--- src/rtl/fir_pkg.sv ---
// Shared constants and types for the FIR MAC sequencer slice.
package fir_pkg;

    // Default tap-address MSB; the delay line holds 2^(ORDER_MSB+1) samples.
    localparam int DEFAULT_ORDER_MSB = 5;
    // Default MSB of the signed ADC sample word.
    localparam int DEFAULT_ADC_MSB   = 11;
    // Default tap count; also the address that parks the MAC.
    localparam int DEFAULT_TAPS      = 63;
    // Default delay-line depth.
    localparam int DEFAULT_DEPTH     = 2 ** (DEFAULT_ORDER_MSB + 1);

    typedef enum logic {
        IDLE,
        RUN
    } seq_state_t;

endpackage

--- src/rtl/fir_mac_sequencer_if.sv ---
// Sample-in / MAC-out bundle of the FIR sequencer.
// The slave modport is the sequencer itself; the master modport is the
// surrounding logic that supplies samples and consumes the MAC stream.
interface fir_mac_sequencer_if
    import fir_pkg::*;
#(
    parameter int ORDER_MSB = DEFAULT_ORDER_MSB,
    parameter int ADC_MSB   = DEFAULT_ADC_MSB
);

    logic                      sample_valid;
    logic signed [ADC_MSB:0]   sample_in;
    logic                      busy;
    logic        [ORDER_MSB:0] coef_addr;
    logic        [ORDER_MSB:0] mac_address;
    logic signed [ADC_MSB:0]   mac_buffer_bits;
    logic                      result_valid;
    logic                      overrun;

    modport master (
        output sample_valid, sample_in,
        input  busy, coef_addr, mac_address, mac_buffer_bits, result_valid, overrun
    );

    modport slave (
        input  sample_valid, sample_in,
        output busy, coef_addr, mac_address, mac_buffer_bits, result_valid, overrun
    );

endinterface

--- src/rtl/sample_ring_ram.sv ---
// Circular delay-line storage: one synchronous write port and one
// synchronous read port with a single cycle of read latency.
module sample_ring_ram #(
    parameter int ORDER_MSB = 5,
    parameter int ADC_MSB   = 11
) (
    input  logic               clk,
    input  logic               we,
    input  logic [ORDER_MSB:0] waddr,
    input  logic [ADC_MSB:0]   wdata,
    input  logic [ORDER_MSB:0] raddr,
    output logic [ADC_MSB:0]   rdata
);

    localparam int DEPTH = 2 ** (ORDER_MSB + 1);

    logic [ADC_MSB:0] mem [DEPTH];

    // Write the new sample and register the addressed entry every cycle.
    // NOTE: no reset on the array or read register, so this maps onto block RAM;
    // stale contents are never consumed until the delay line has been refilled.
    always_ff @(posedge clk) begin
        if (we) begin
            mem[waddr] <= wdata;
        end
        rdata <= mem[raddr];
    end

endmodule

--- src/rtl/fir_mac_sequencer.sv ---
// Runs one pass of the FIR MAC per accepted sample: stores the sample in a
// circular delay line, walks the coefficient ROM and the delay line in step,
// and parks the MAC (zero product at a nonzero address) between frames.
module fir_mac_sequencer
    import fir_pkg::*;
#(
    parameter int ORDER_MSB = DEFAULT_ORDER_MSB,
    parameter int ADC_MSB   = DEFAULT_ADC_MSB,
    parameter int TAPS      = DEFAULT_TAPS
) (
    input logic                clk,
    input logic                rst_n,
    fir_mac_sequencer_if.slave bus
);

    localparam int                 AW       = ORDER_MSB + 1;
    localparam logic [ORDER_MSB:0] TAP_IDLE = AW'(TAPS);
    localparam logic [ORDER_MSB:0] TAP_LAST = AW'(TAPS - 1);
    localparam logic [ORDER_MSB:0] TAP_ONE  = AW'(1);

    seq_state_t         state;
    logic [ORDER_MSB:0] k;             // tap being issued; doubles as coef_addr
    logic [ORDER_MSB:0] base;          // ring slot of the newest sample of this frame
    logic [ORDER_MSB:0] wr_ptr;
    logic [ORDER_MSB:0] fill;          // samples held, saturating at TAPS
    logic               prev_full;     // frame just finished had a full delay line
    logic               busy_q;
    logic [ORDER_MSB:0] mac_address_q;
    logic               tap_valid_q;   // ring read data belongs to an issued tap
    logic               result_valid_q;
    logic               overrun_q;

    logic               accept;
    logic [ORDER_MSB:0] rd_addr;
    logic [ADC_MSB:0]   ring_rdata;

    // A sample is only taken while idle; anything arriving in RUN is dropped.
    assign accept  = (state == IDLE) && bus.sample_valid;
    // Tap k reads the sample k slots older than the newest; wraps modulo DEPTH.
    assign rd_addr = base - k;

    sample_ring_ram #(
        .ORDER_MSB (ORDER_MSB),
        .ADC_MSB   (ADC_MSB)
    ) u_ring (
        .clk   (clk),
        .we    (accept),
        .waddr (wr_ptr),
        .wdata (bus.sample_in),
        .raddr (rd_addr),
        .rdata (ring_rdata)
    );

    // Frame sequencer plus the one-cycle-delayed MAC-side outputs.
    // NOTE: every register here is written with <= so all of them see the
    // pre-edge values of each other, regardless of statement order.
    always_ff @(posedge clk or negedge rst_n) begin
        if (!rst_n) begin
            state          <= IDLE;
            k              <= '0;
            base           <= '0;
            wr_ptr         <= '0;
            fill           <= '0;
            prev_full      <= 1'b0;
            busy_q         <= 1'b0;
            mac_address_q  <= TAP_IDLE;
            tap_valid_q    <= 1'b0;
            result_valid_q <= 1'b0;
            overrun_q      <= 1'b0;
        end else begin
            // Outputs trail the issued tap by one cycle to line up with the ROM.
            mac_address_q  <= (state == RUN) ? k : TAP_IDLE;
            tap_valid_q    <= (state == RUN);
            // The MAC commits when it sees address 0 (end of cycle 1), so the
            // previous frame's result is readable from cycle 2 onward.
            result_valid_q <= (state == RUN) && prev_full && (k == TAP_ONE);
            overrun_q      <= (state == RUN) && bus.sample_valid;

            case (state)
                IDLE: begin
                    if (bus.sample_valid) begin
                        base      <= wr_ptr;
                        wr_ptr    <= wr_ptr + 1'b1;
                        prev_full <= (fill == TAP_IDLE);
                        if (fill != TAP_IDLE) begin
                            fill <= fill + 1'b1;
                        end
                        k      <= '0;
                        busy_q <= 1'b1;
                        state  <= RUN;
                    end
                end
                RUN: begin
                    if (k == TAP_LAST) begin
                        k      <= '0;
                        busy_q <= 1'b0;
                        state  <= IDLE;
                    end else begin
                        k <= k + 1'b1;
                    end
                end
                default: begin
                    state <= IDLE;
                end
            endcase
        end
    end

    assign bus.busy            = busy_q;
    assign bus.coef_addr       = k;
    assign bus.mac_address     = mac_address_q;
    // Parked MAC needs a zero operand, so the raw RAM word is gated off when idle.
    assign bus.mac_buffer_bits = tap_valid_q ? $signed(ring_rdata) : '0;
    assign bus.result_valid    = result_valid_q;
    assign bus.overrun         = overrun_q;

endmodule
--- src/flat_wrapper.sv ---
// flat-port wrapper written by rule: the top's interface ports become plain ports
module fir_mac_sequencer_flat import fir_pkg::*;
#(
    parameter int ORDER_MSB = DEFAULT_ORDER_MSB,
    parameter int ADC_MSB   = DEFAULT_ADC_MSB,
    parameter int TAPS      = DEFAULT_TAPS
)
  (clk, rst_n, bus_sample_valid, bus_sample_in, bus_busy, bus_coef_addr, bus_mac_address, bus_mac_buffer_bits, bus_result_valid, bus_overrun);
  fir_mac_sequencer_if #(.ORDER_MSB(ORDER_MSB), .ADC_MSB(ADC_MSB)) bus_i ();
  input logic clk;
  input logic rst_n;
  input wire logic [$bits(bus_i.sample_valid)-1:0] bus_sample_valid;
  input wire logic [$bits(bus_i.sample_in)-1:0] bus_sample_in;
  output wire logic [$bits(bus_i.busy)-1:0] bus_busy;
  output wire logic [$bits(bus_i.coef_addr)-1:0] bus_coef_addr;
  output wire logic [$bits(bus_i.mac_address)-1:0] bus_mac_address;
  output wire logic [$bits(bus_i.mac_buffer_bits)-1:0] bus_mac_buffer_bits;
  output wire logic [$bits(bus_i.result_valid)-1:0] bus_result_valid;
  output wire logic [$bits(bus_i.overrun)-1:0] bus_overrun;
  assign bus_i.sample_valid = bus_sample_valid;
  assign bus_i.sample_in = bus_sample_in;
  assign bus_busy = bus_i.busy;
  assign bus_coef_addr = bus_i.coef_addr;
  assign bus_mac_address = bus_i.mac_address;
  assign bus_mac_buffer_bits = bus_i.mac_buffer_bits;
  assign bus_result_valid = bus_i.result_valid;
  assign bus_overrun = bus_i.overrun;
  fir_mac_sequencer #(.ORDER_MSB(ORDER_MSB), .ADC_MSB(ADC_MSB), .TAPS(TAPS)) u_core (.clk(clk), .rst_n(rst_n), .bus(bus_i));
endmodule
--- config.mk ---
export PLATFORM = asap7
export DESIGN_NAME = fir_mac_sequencer_flat
export DESIGN_NICKNAME = d
export VERILOG_FILES = /design/src/rtl/fir_pkg.sv /design/src/rtl/fir_mac_sequencer_if.sv /design/src/rtl/sample_ring_ram.sv /design/src/rtl/fir_mac_sequencer.sv /design/src/flat_wrapper.sv
export SDC_FILE = /design/constraint.sdc
export NUM_CORES = 1
export LEC_CHECK = 0
export ABC_AREA = 1
export BUFFER_PORTS_ARGS = -buffer_cell BUFx4_ASAP7_75t_R
export CAP_MARGIN = 20
export CORE_MARGIN = 2
export CORE_UTILIZATION = 52
export CORNER = TC
export DETAILED_ROUTE_END_ITERATION = 12
export PLACE_DENSITY = 0.68
export SYNTH_ARGS = -nofsm -noshare
export SYNTH_HDL_FRONTEND = slang
export SYNTH_SLANG_ARGS = --single-unit
--- constraint.sdc ---
# times in ps, capacitances in fF
create_clock -name clk -period 522 [get_ports clk]
set_clock_uncertainty 10 [all_clocks]
set_input_delay 52.2 -clock clk [delete_from_list [all_inputs] [get_ports clk]]
set_output_delay 52.2 -clock clk [all_outputs]
set_load 0.5 [all_outputs]
After elaboration in Yosys (flattened, before gate mapping)
Memories as Yosys holds them, arrays and structs flattened. A register that Yosys moved wholly into a read port is not among the register bits.
Index checks and enable logic that the tools add are counted.
{"block": "classes", "bitwise_logic": 1, "muxes": 13, "n_reduce_logical": 7, "add_sub_neg": 4, "n_eq_ne": 6}
{"cell": "$add 6x1->6 const B", "count": 3}
{"cell": "$mux 6", "count": 3}
{"cell": "$eq 6x6->1 const B", "count": 2}
{"cell": "$mux 12", "count": 1}
{"cell": "$pmux 6 s2", "count": 1}
{"cell": "$eq 6x1->1 const B", "count": 1}
{"cell": "$mux 1", "count": 6}
{"cell": "$ne 6x6->1 const B", "count": 1}
{"cell": "$sub 6x6->6", "count": 1}
{"cell": "$logic_and 1x1->1", "count": 4}
{"cell": "$ne 2x2->1 const B", "count": 2}
{"cell": "$pmux 1 s2", "count": 2}
{"cell": "$reduce_and 2->1", "count": 2}
{"cell": "$reduce_and 3->1", "count": 1}
{"cell": "$not 1->1", "count": 1}
{"block": "totals", "ram_bits": 768, "register_bits": 36, "inputBits": 15, "mem_count": 1, "elab_cells": 43, "out_inout_bits": 27}
{"name": "u_core.u_ring.mem", "words": 64, "word_bits": 12, "read_ports": 1, "rd_clocked_by_memory_dff": 1, "wr": 1, "line": "sample_ring_ram.sv:17", "rtl": "logic [ADC_MSB:0] mem [DEPTH];"}

Depth between registers and ports, before layout
Gate-level depths: netlist of run 1.
{"block": "depth", "ltp_word": 4, "mapped_depth": 14}

By module
Synthesis of run 1 repeated with hierarchy kept, for this count alone.
{"block": "hier_totals", "hier_cells": 4563, "hier_area_um2": 610.056}
{"module": "sample_ring_ram", "area_per_inst_um2": 579.190, "cells_each": 4341, "instances": 1}
{"module": "fir_mac_sequencer", "area_per_inst_um2": 30.866, "cells_each": 222, "instances": 1}

Least setup slack after synthesis of run 1
OpenSTA, ideal clock, no wires.
{"block": "synth_path", "path_type": "register to register", "from": "reg u_core.k[1] (netlist: u_core.bus.coef_addr[1])", "to": "reg u_core.u_ring.rdata[3], read port of u_core.u_ring.mem", "setup_slack_ps": 118.1, "arrival_ps": 373.5, "path_stages_with_launch": 15, "synth_period_minus_slack_ps": 403.9, "n_path_buf": 4, "t_required_ps": 491.6, "cell_sequence": "DFFASRHQNx1 -> BUFx3 -> INVx1 -> FAx1 -> BUFx2 -> INVx1 -> BUFx2 -> BUFx2 -> AOI21x1 -> NAND2x1 -> AOI21x1 -> OAI21x1 -> AOI21x1 -> OAI21x1 -> NAND2x2"}
{"block": "synth_via", "elab_chain_cells": 1}
{"item": "from (decl)", "line": "fir_mac_sequencer.sv:22", "rtl": "logic [ORDER_MSB:0] k;"}
{"item": "from (signal assigned)", "line": "fir_mac_sequencer.sv:99", "rtl": "k <= k + 1'b1;"}
{"item": "$sub 6x6->6", "line": "fir_mac_sequencer.sv:40", "rtl": "assign rd_addr = base - k;"}
{"item": "to (decl)", "line": "sample_ring_ram.sv:12", "rtl": "output logic [ADC_MSB:0] rdata"}
Every way passes these cells.
A chain may end at the register's enable or synchronous reset.

Worst setup path after layout of run 1
{"block": "layout_path", "from": "reg u_core.base[0]", "to": "reg u_core.u_ring.rdata[5], read port of u_core.u_ring.mem"}
{"block": "layout_via", "elab_chain_cells": 1}
{"item": "from (decl)", "line": "fir_mac_sequencer.sv:23", "rtl": "logic [ORDER_MSB:0] base;"}
{"item": "from (signal assigned)", "line": "fir_mac_sequencer.sv:82", "rtl": "base <= wr_ptr;"}
{"item": "$sub 6x6->6", "line": "fir_mac_sequencer.sv:40"}
Every way passes these cells.

==> results of run 1 <==
-- stage by stage --
stage               setup TNS, ps  util, %  cell area, um2
finish                          0     54.0             609
global route                    0     54.0             609
CTS                             0     54.0             609
detailed placement          -82.7     52.2             589
global placement            -1.74     52.2             589
floorplan                       0        -             596
-- timing repair --
action	in CTS	in global routing
setup buffers	2	0
hold buffers	7	0
resized for setup	0	0
endpoints found under the setup margin	12	0
endpoints found under the hold margin	68	0
-- flip-flops by register name (all words and copies together), names as in the netlist --
name                     cells
u_core.u_ring.mem          768
u_core.u_ring.rdata         12
u_core.base                  6
u_core.bus.coef_addr         6
u_core.bus.mac_address       6
u_core.fill                  6
u_core.wr_ptr                6
u_core.bus.busy              1
u_core.bus.overrun           1
u_core.bus.result_valid      1
u_core.prev_full             1
u_core.state                 1
u_core.tap_valid_q           1
-- synth_stat cells (24+ instances only) --
| cell type | number | area (um2) |
|---|---|---|
| BUFx3 | 90 | 7.87 |
| OAI21x1 | 157 | 18.3 |
| DFFHQNx1 | 780 | 227 |
| BUFx2 | 247 | 18.0 |
| INVx1 | 92 | 4.02 |
| DFFASRHQNx1 | 36 | 13.6 |
| OA21x2 | 520 | 53.1 |
| BUFx6f | 24 | 3.50 |
| AOI21x1 | 628 | 73.2 |
| NOR2x1 | 289 | 25.3 |
| NAND2x1 | 1282 | 112 |
| AO21x1 | 263 | 23.0 |
-- final timing paths --
path	slack (ps)	depth (start not counted)	end
max	30	13	u_core.u_ring.rdata[5]
min	8	2	u_core.u_ring.mem[30][3]
max reg2reg	30	13	u_core.u_ring.rdata[5]
min reg2reg	45	1	u_core.fill[5]
max in group asynchronous	399	4	u_core.bus.mac_address[0]
min in group asynchronous	20	4	u_core.fill[0]
-- worst max-delay path, delay by kind of cell, from the launching register on --
kind	cells	cell delay [ps]
buf+inv	4	111
simple gates	3	52
fa+ha+maj	1	62
compound gates	5	124
flops	1	62
-- area by class of cell --
class / instances / area share [%]
clock inverter: 10 / 0.151
multi-input combinational: 3215 / 51.7
sequential: 816 / 39.6
clock buffer: 74 / 3.00
inverter: 95 / 0.704
timing repair buffer: 181 / 3.15
tie: 36 / 0.258
tap: 311 / 1.49
-- per-layer routing --
layer,global-route usage (%),up-vias
M6,0,0
M1,-,14420
M4,1.41,133
M3,21.8,1605
M2,26.6,21510
M5,1.16,0
M7,0,-
-- cells by family after synthesis --
| family | after synthesis | synth area share (%) |
|---|---|---|
| XOR/XNOR | 23 | 0.626 |
| adder cells (fa/ha/maj) | 1 | 0.0344 |
| AND/OR/NAND/NOR | 1616 | 24.0 |
| buffers and inverters | 494 | 6.42 |
| other | 1 | 0.00736 |
| flip-flops | 816 | 40.6 |
| AO/OA/AOI/OAI | 1575 | 28.4 |
==> out/results.md, run 1 <==
| Stage | Quantity | Reported |
| --- | --- | --- |
| min path | Path type of the worst min-delay path | in -> reg |
| grt | Via count of the first global-routing pass | 32.1k |
| routing | Post-route M2 wirelength | 5370 um |
| die | Die Ht | 37.8 um |
| status | Run status | complete, no violations |
| synthesis | Count of unique library cells instantiated by Yosys | 37 |
| cells and area | Number of cells in the finished layout apart from fillers | 4738 |
| timing | RSZ-0062 raised after global routing | no |
| timing | Max-slew violation total from the final report | 0 |
| cts | Total number of clock tree sinks | 816 |
| timing | Hold Vio Cnt, Final | 0 |
| place | Half-perimeter wire length after placement | 7850 um |
| worst setup path | Most used cell along the critical path | AOI21x1 |
| routing | Number of routed nets with antenna violations | 0 |
| routing | Routed WL | 12800 um |
| routing | Iteration-0 DRC count of the detailed router | 573 |
| worst setup path | Highest fanout seen on the critical path | 57 |
| place | Placed Instances | 4645 |
| cts | Worst-Skew Late Latency | 107 ps |
| synthesis | Main flop type after synthesis | DFFHQNx1 |
| synthesis | Synth Cell Area | 594 um2 |
| cts | Buffer type at the clock tree root | BUFx8 |
| grt | Total congestion overflow after global routing | 0 |
| routing | Highest Signal Layer | M5 |
| cells and area | Number of filler instances in the final layout | 5771 |
| cts | Total CTS buffers | 46 |
| flow run | Number of violations of the max-capacitance limit | 0 |
| die | Initial core utilization | 52.7% |
| worst setup path | Startpoint type of the worst setup path | flop |
| grt | Pin count of the biggest net entering global routing | 97 |
| place | IO buf count | 41 |
| die | Area of the die | 1430 um2 |
| cts | H-tree depth | 2 |
| die | Site row count | 124 |
| synthesis | Number of instances in the synthesized netlist | 4526 |
| cts | Clock tree from TritonCTS | done |
| timing | # setup viols final | 0 |
| timing | Worst hold margin | 8.12 ps |
| synthesis | Share of the yosys chip area belonging to registers | 40.6% |
| timing | Setup ws final | 29.9 ps |
| timing | Time the final worst path needs with I/O delays and setup | 492 ps |
| worst setup path | Start point of the critical path | u_core.base[0] |
| routing | Length of the first detailed-routing pass in iterations | 4 |
| place | Worst setup timing slack at the placement stage | -9.83 ps |
| worst setup path | Crit path DAT | 571 ps |
| die | Core region area | 1130 um2 |
| worst setup path | Delay contributed by the slowest stage of the critical path | 62 ps |
| cells and area | Most common cell after layout, fill and taps aside | NAND2x1 |
| cts | Buffer levels on the longest clock path | 3 |
| synthesis | Share of async-settable or async-resettable flops after synthesis | 4.41% |
| synthesis | Yosys warnings | 1 |
| cells and area | Net count of the finished layout | 4407 |
| die | IO Pins | 42 |
| die | Die width | 37.8 um |
| worst setup path | CP Class | reg -> reg |
| worst setup path | RR Startpoint | u_core.base[0] |
| worst setup path | Crit path cell chain | INVx1 > NOR2x1 > FAx1 > BUFx3 > BUFx3 > BUFx24 > AOI21x1 > NAND2x1 > AOI21x1 > OAI21x1 > AOI21x1 > OAI21x1 > NAND2x1 |
| routing | Via total after detailed routing | 37.7k |
| routing | Routed vias/inst | 7.95 |
| worst setup path | Data required time of the critical path | 601 ps |
| cells and area | Share of post-route cells with drive strength above 1 | 18.8% |
| timing | Achievable clock frequency | 2.03 GHz |
| grt | Global-route total usage across every layer | 10.5% |
| cells and area | # diodes | 0 |
| routing | Routed wl M4 | 911 um |
| cells and area | Signed area change from the synthesized netlist to the final layout | 2.54% |
| cells and area | Commonest cells after routing, fill and taps aside | NAND2x1 (1282), DFFHQNx1 (780), AOI21x1 (628) |
| timing | Slew Limit Headroom | 23.6% |
| routing | Final routed DRC violation total | 0 |
| synthesis | Register bit total from synthesis | 816 |
| timing | Final critical-path share of the clock period | 94.3% |
| worst setup path | Sort of element at the end of the critical path | flop |
| place | Global placement routability congestion | 0.565 |
| cells and area | Multi-input gate area in the final layout | 315 um2 |
| timing | Slew at the pin closest to its max-slew limit | 244 ps |
| grt | First-pass GRT wire length | 19300 um |
| routing | Routed wirelength normalized by instance count | 2.71 um |
| worst setup path | Master of the slowest instance on the critical path | FAx1 |
| cells and area | Sequential Area | 241 um2 |
| synthesis | Mean instance size in the synthesized netlist | 0.131 um2 |
| cts | Clock edge transition at the registers on the reported setup and hold paths | 18 ps |
| routing | Amount of wire on M3 after detailed routing | 6370 um |
| min path | Start point of the worst min-delay path | bus_sample_in[3] |
Power of run 1 is left out: the tool's default activity adds up to more than one toggle a clock period on the data nets, which glitch-free logic cannot reach.
==> run 2, diff against run 1 <==
--- a/config.mk
+++ b/config.mk
@@ -8,6 +8,7 @@
 export ABC_AREA = 1
 export BUFFER_PORTS_ARGS = -buffer_cell BUFx4_ASAP7_75t_R
 export CAP_MARGIN = 20
+export CORE_ASPECT_RATIO = 1.4
 export CORE_MARGIN = 2
 export CORE_UTILIZATION = 52
 export CORNER = TC
==> out/results.md, run 2 (synthesis gave the netlist of run 1 again) <==
| Stage | Quantity | Reported |
| --- | --- | --- |
| status | Run status | finished with violations |
| status | Violated checks | setup timing |
| flow run | Number of violations of the max-capacitance limit | 0 |
| worst setup path | Data required time of the critical path | 594 ps |
| min path | Start point of the worst min-delay path | bus_sample_valid |
| worst setup path | Most used cell along the critical path | AOI21x1 |
| worst setup path | RR Startpoint | u_core.base[0] |
| worst setup path | Master of the slowest instance on the critical path | DFFASRHQNx1 |
| cts | Total CTS buffers | 42 |
| grt | First-pass GRT wire length | 19300 um |
| grt | Total congestion overflow after global routing | 0 |
| timing | Achievable clock frequency | 1.90 GHz |
| place | Global placement routability congestion | 0.574 |
| routing | Length of the first detailed-routing pass in iterations | 4 |
| worst setup path | FF-to-FF path depth | 12 |
| worst setup path | Delay contributed by the slowest stage of the critical path | 72 ps |
| worst setup path | Crit path DAT | 599 ps |
| worst setup path | Crit path cell chain | INVx2 > NOR2x1 > FAx1 > BUFx8 > BUFx12f > AOI21x1 > NAND2x1 > AOI21x1 > OAI21x1 > AOI21x1 > OAI21x1 > NAND2x1 |
| cells and area | Share of post-route cells with drive strength above 1 | 18.8% |
| place | Half-perimeter wire length after placement | 7960 um |
| die | IO Pins | 42 |
| cells and area | Net count of the finished layout | 4408 |
| timing | Time the final worst path needs with I/O delays and setup | 527 ps |
| cts | H-tree depth | 2 |
| cts | Buffer type at the clock tree root | BUFx8 |
| cells and area | Most common cell after layout, fill and taps aside | NAND2x1 |
| worst setup path | Highest fanout seen on the critical path | 75 |
| grt | Via count of the first global-routing pass | 32.7k |
| place | IO buf count | 41 |
| cts | Buffer levels on the longest clock path | 3 |
| cells and area | Flip-flop count of the largest register after layout | 768 |
| timing | Slew at the pin closest to its max-slew limit | 293 ps |
| routing | Via total after detailed routing | 37.2k |
| worst setup path | Sort of element at the end of the critical path | flop |
| timing | # setup viols final | 1 |
| cells and area | Signed area change from the synthesized netlist to the final layout | 3.05% |
| cells and area | Biggest register | u_core.u_ring.mem |
| timing | Hold Vio Cnt, Final | 0 |
| cells and area | Number of filler instances in the final layout | 5838 |
| routing | Routed wirelength normalized by instance count | 2.68 um |
| routing | Iteration-0 DRC count of the detailed router | 668 |
| timing | RSZ-0062 raised after global routing | no |
| routing | Final routed DRC violation total | 0 |
| cts | Clock tree from TritonCTS | done |
| routing | Routed vias/inst | 7.76 |
| grt | Pin count of the biggest net entering global routing | 97 |
| routing | Number of routed nets with antenna violations | 0 |
| die | Die Ht | 44.0 um |
| cells and area | Commonest cells after routing, fill and taps aside | NAND2x1 (1282), DFFHQNx1 (780), AOI21x1 (628) |
| timing | Setup ws final | -4.80 ps |
| timing | Final critical-path share of the clock period | 101% |
| die | Area of the die | 1430 um2 |
| cells and area | Finished Core Util | 54.1% |
| min path | Path type of the worst min-delay path | in -> reg |
| cts | Total number of clock tree sinks | 816 |
| cts | Worst-Skew Late Latency | 105 ps |
| routing | Routed WL | 12900 um |
| worst setup path | Reg-to-reg setup timing slack | -5 ps |
| worst setup path | CP Class | reg -> reg |
| die | Initial core utilization | 52.5% |
| min path | Worst hold path depth | 4 |
| die | Site row count | 147 |
| timing | Max-slew violation total from the final report | 0 |
| die | Die width | 32.6 um |
| grt | Global-route total usage across every layer | 10.5% |
| min path | Worst hold path endpoint | u_core.base[0] |
| timing | Slew Limit Headroom | 8.43% |
| cts | Clock edge transition at the registers on the reported setup and hold paths | 18 ps |
| worst setup path | Startpoint type of the worst setup path | flop |
| die | Core region area | 1130 um2 |
| cells and area | Largest registers ranked by flip-flop count | u_core.u_ring.mem x768, u_core.u_ring.rdata x12 |
| cells and area | # diodes | 0 |
| worst setup path | Reg2reg end | u_core.u_ring.rdata[5] |
## run 2: worst max-delay path: cells and delay by family (launching register included)
kind / cells / cell delay (ps)
adders and majority gates: 1 / 61
buffers and inverters: 3 / 79
AOI/OAI and AO/OA: 5 / 133
DFF: 1 / 72
and+or+nand+nor: 3 / 57
## run 2: layout make-up
| cell class | instances | area, um2 | share of cell area [%] |
|---|---|---|---|
| timing repair buffer | 186 | 19.8 | 3.24 |
| multi-input combinational | 3215 | 315 | 51.4 |
| inverter | 95 | 4.30 | 0.703 |
| clock inverter | 9 | 0.802 | 0.131 |
| clock buffer | 67 | 19.1 | 3.11 |
| tap | 368 | 10.7 | 1.75 |
| tie | 36 | 1.57 | 0.257 |
| sequential | 816 | 241 | 39.4 |
## run 2: through the flow
stage	area [um2]	hold WS (ps)	setup WS (ps)	cells	TNS (ps)
3_3_place_gp	591	44.1	36.0	4704	0
6_report	612	12.3	-4.80	4792	-4.80
2_1_floorplan	596	15.5	118	4561	0
5_1_grt	612	6.21	1.07	4792	0
3_5_place_dp	591	44.8	34.2	4704	0
4_1_cts	612	2.18	26.2	4787	0
## run 2: worst max-delay path by stage
stage                                 start                      to  slack (ps)
floorplan           u_core.bus.coef_addr[1]  u_core.u_ring.rdata[3]         118
global placement             u_core.base[0]  u_core.u_ring.rdata[5]          36
detailed placement           u_core.base[0]  u_core.u_ring.rdata[5]          34
CTS                          u_core.base[0]  u_core.u_ring.rdata[5]          26
global route                 u_core.base[0]  u_core.u_ring.rdata[3]           1
finish                       u_core.base[0]  u_core.u_ring.rdata[5]          -5
## run 2: repair_timing
item                                    4_1_cts  5_1_grt
endpoints found under the setup margin        0        8
setup buffers                                 0        5
resized for setup                             0        3
hold endpoints to repair                     53        0
hold buffers                                  7        0
## run 2: routing by layer
| layer | wire, um | GRT usage [%] | share of wire [%] | vias to the layer above |
|---|---|---|---|---|
| M2 | 5220 | 25.3 | 41 | 21235 |
| M3 | 6600 | 22.6 | 51 | 1400 |
| M4 | 852 | 1.47 | 6.6 | 111 |
| M7 | 0 | 0 | 0 | - |
| M1 | - | - | - | 14418 |
| M5 | 190 | 1.28 | 1.5 | 0 |
| M6 | 0 | 0 | 0 | 0 |
Power of run 2 is left out for the same reason.
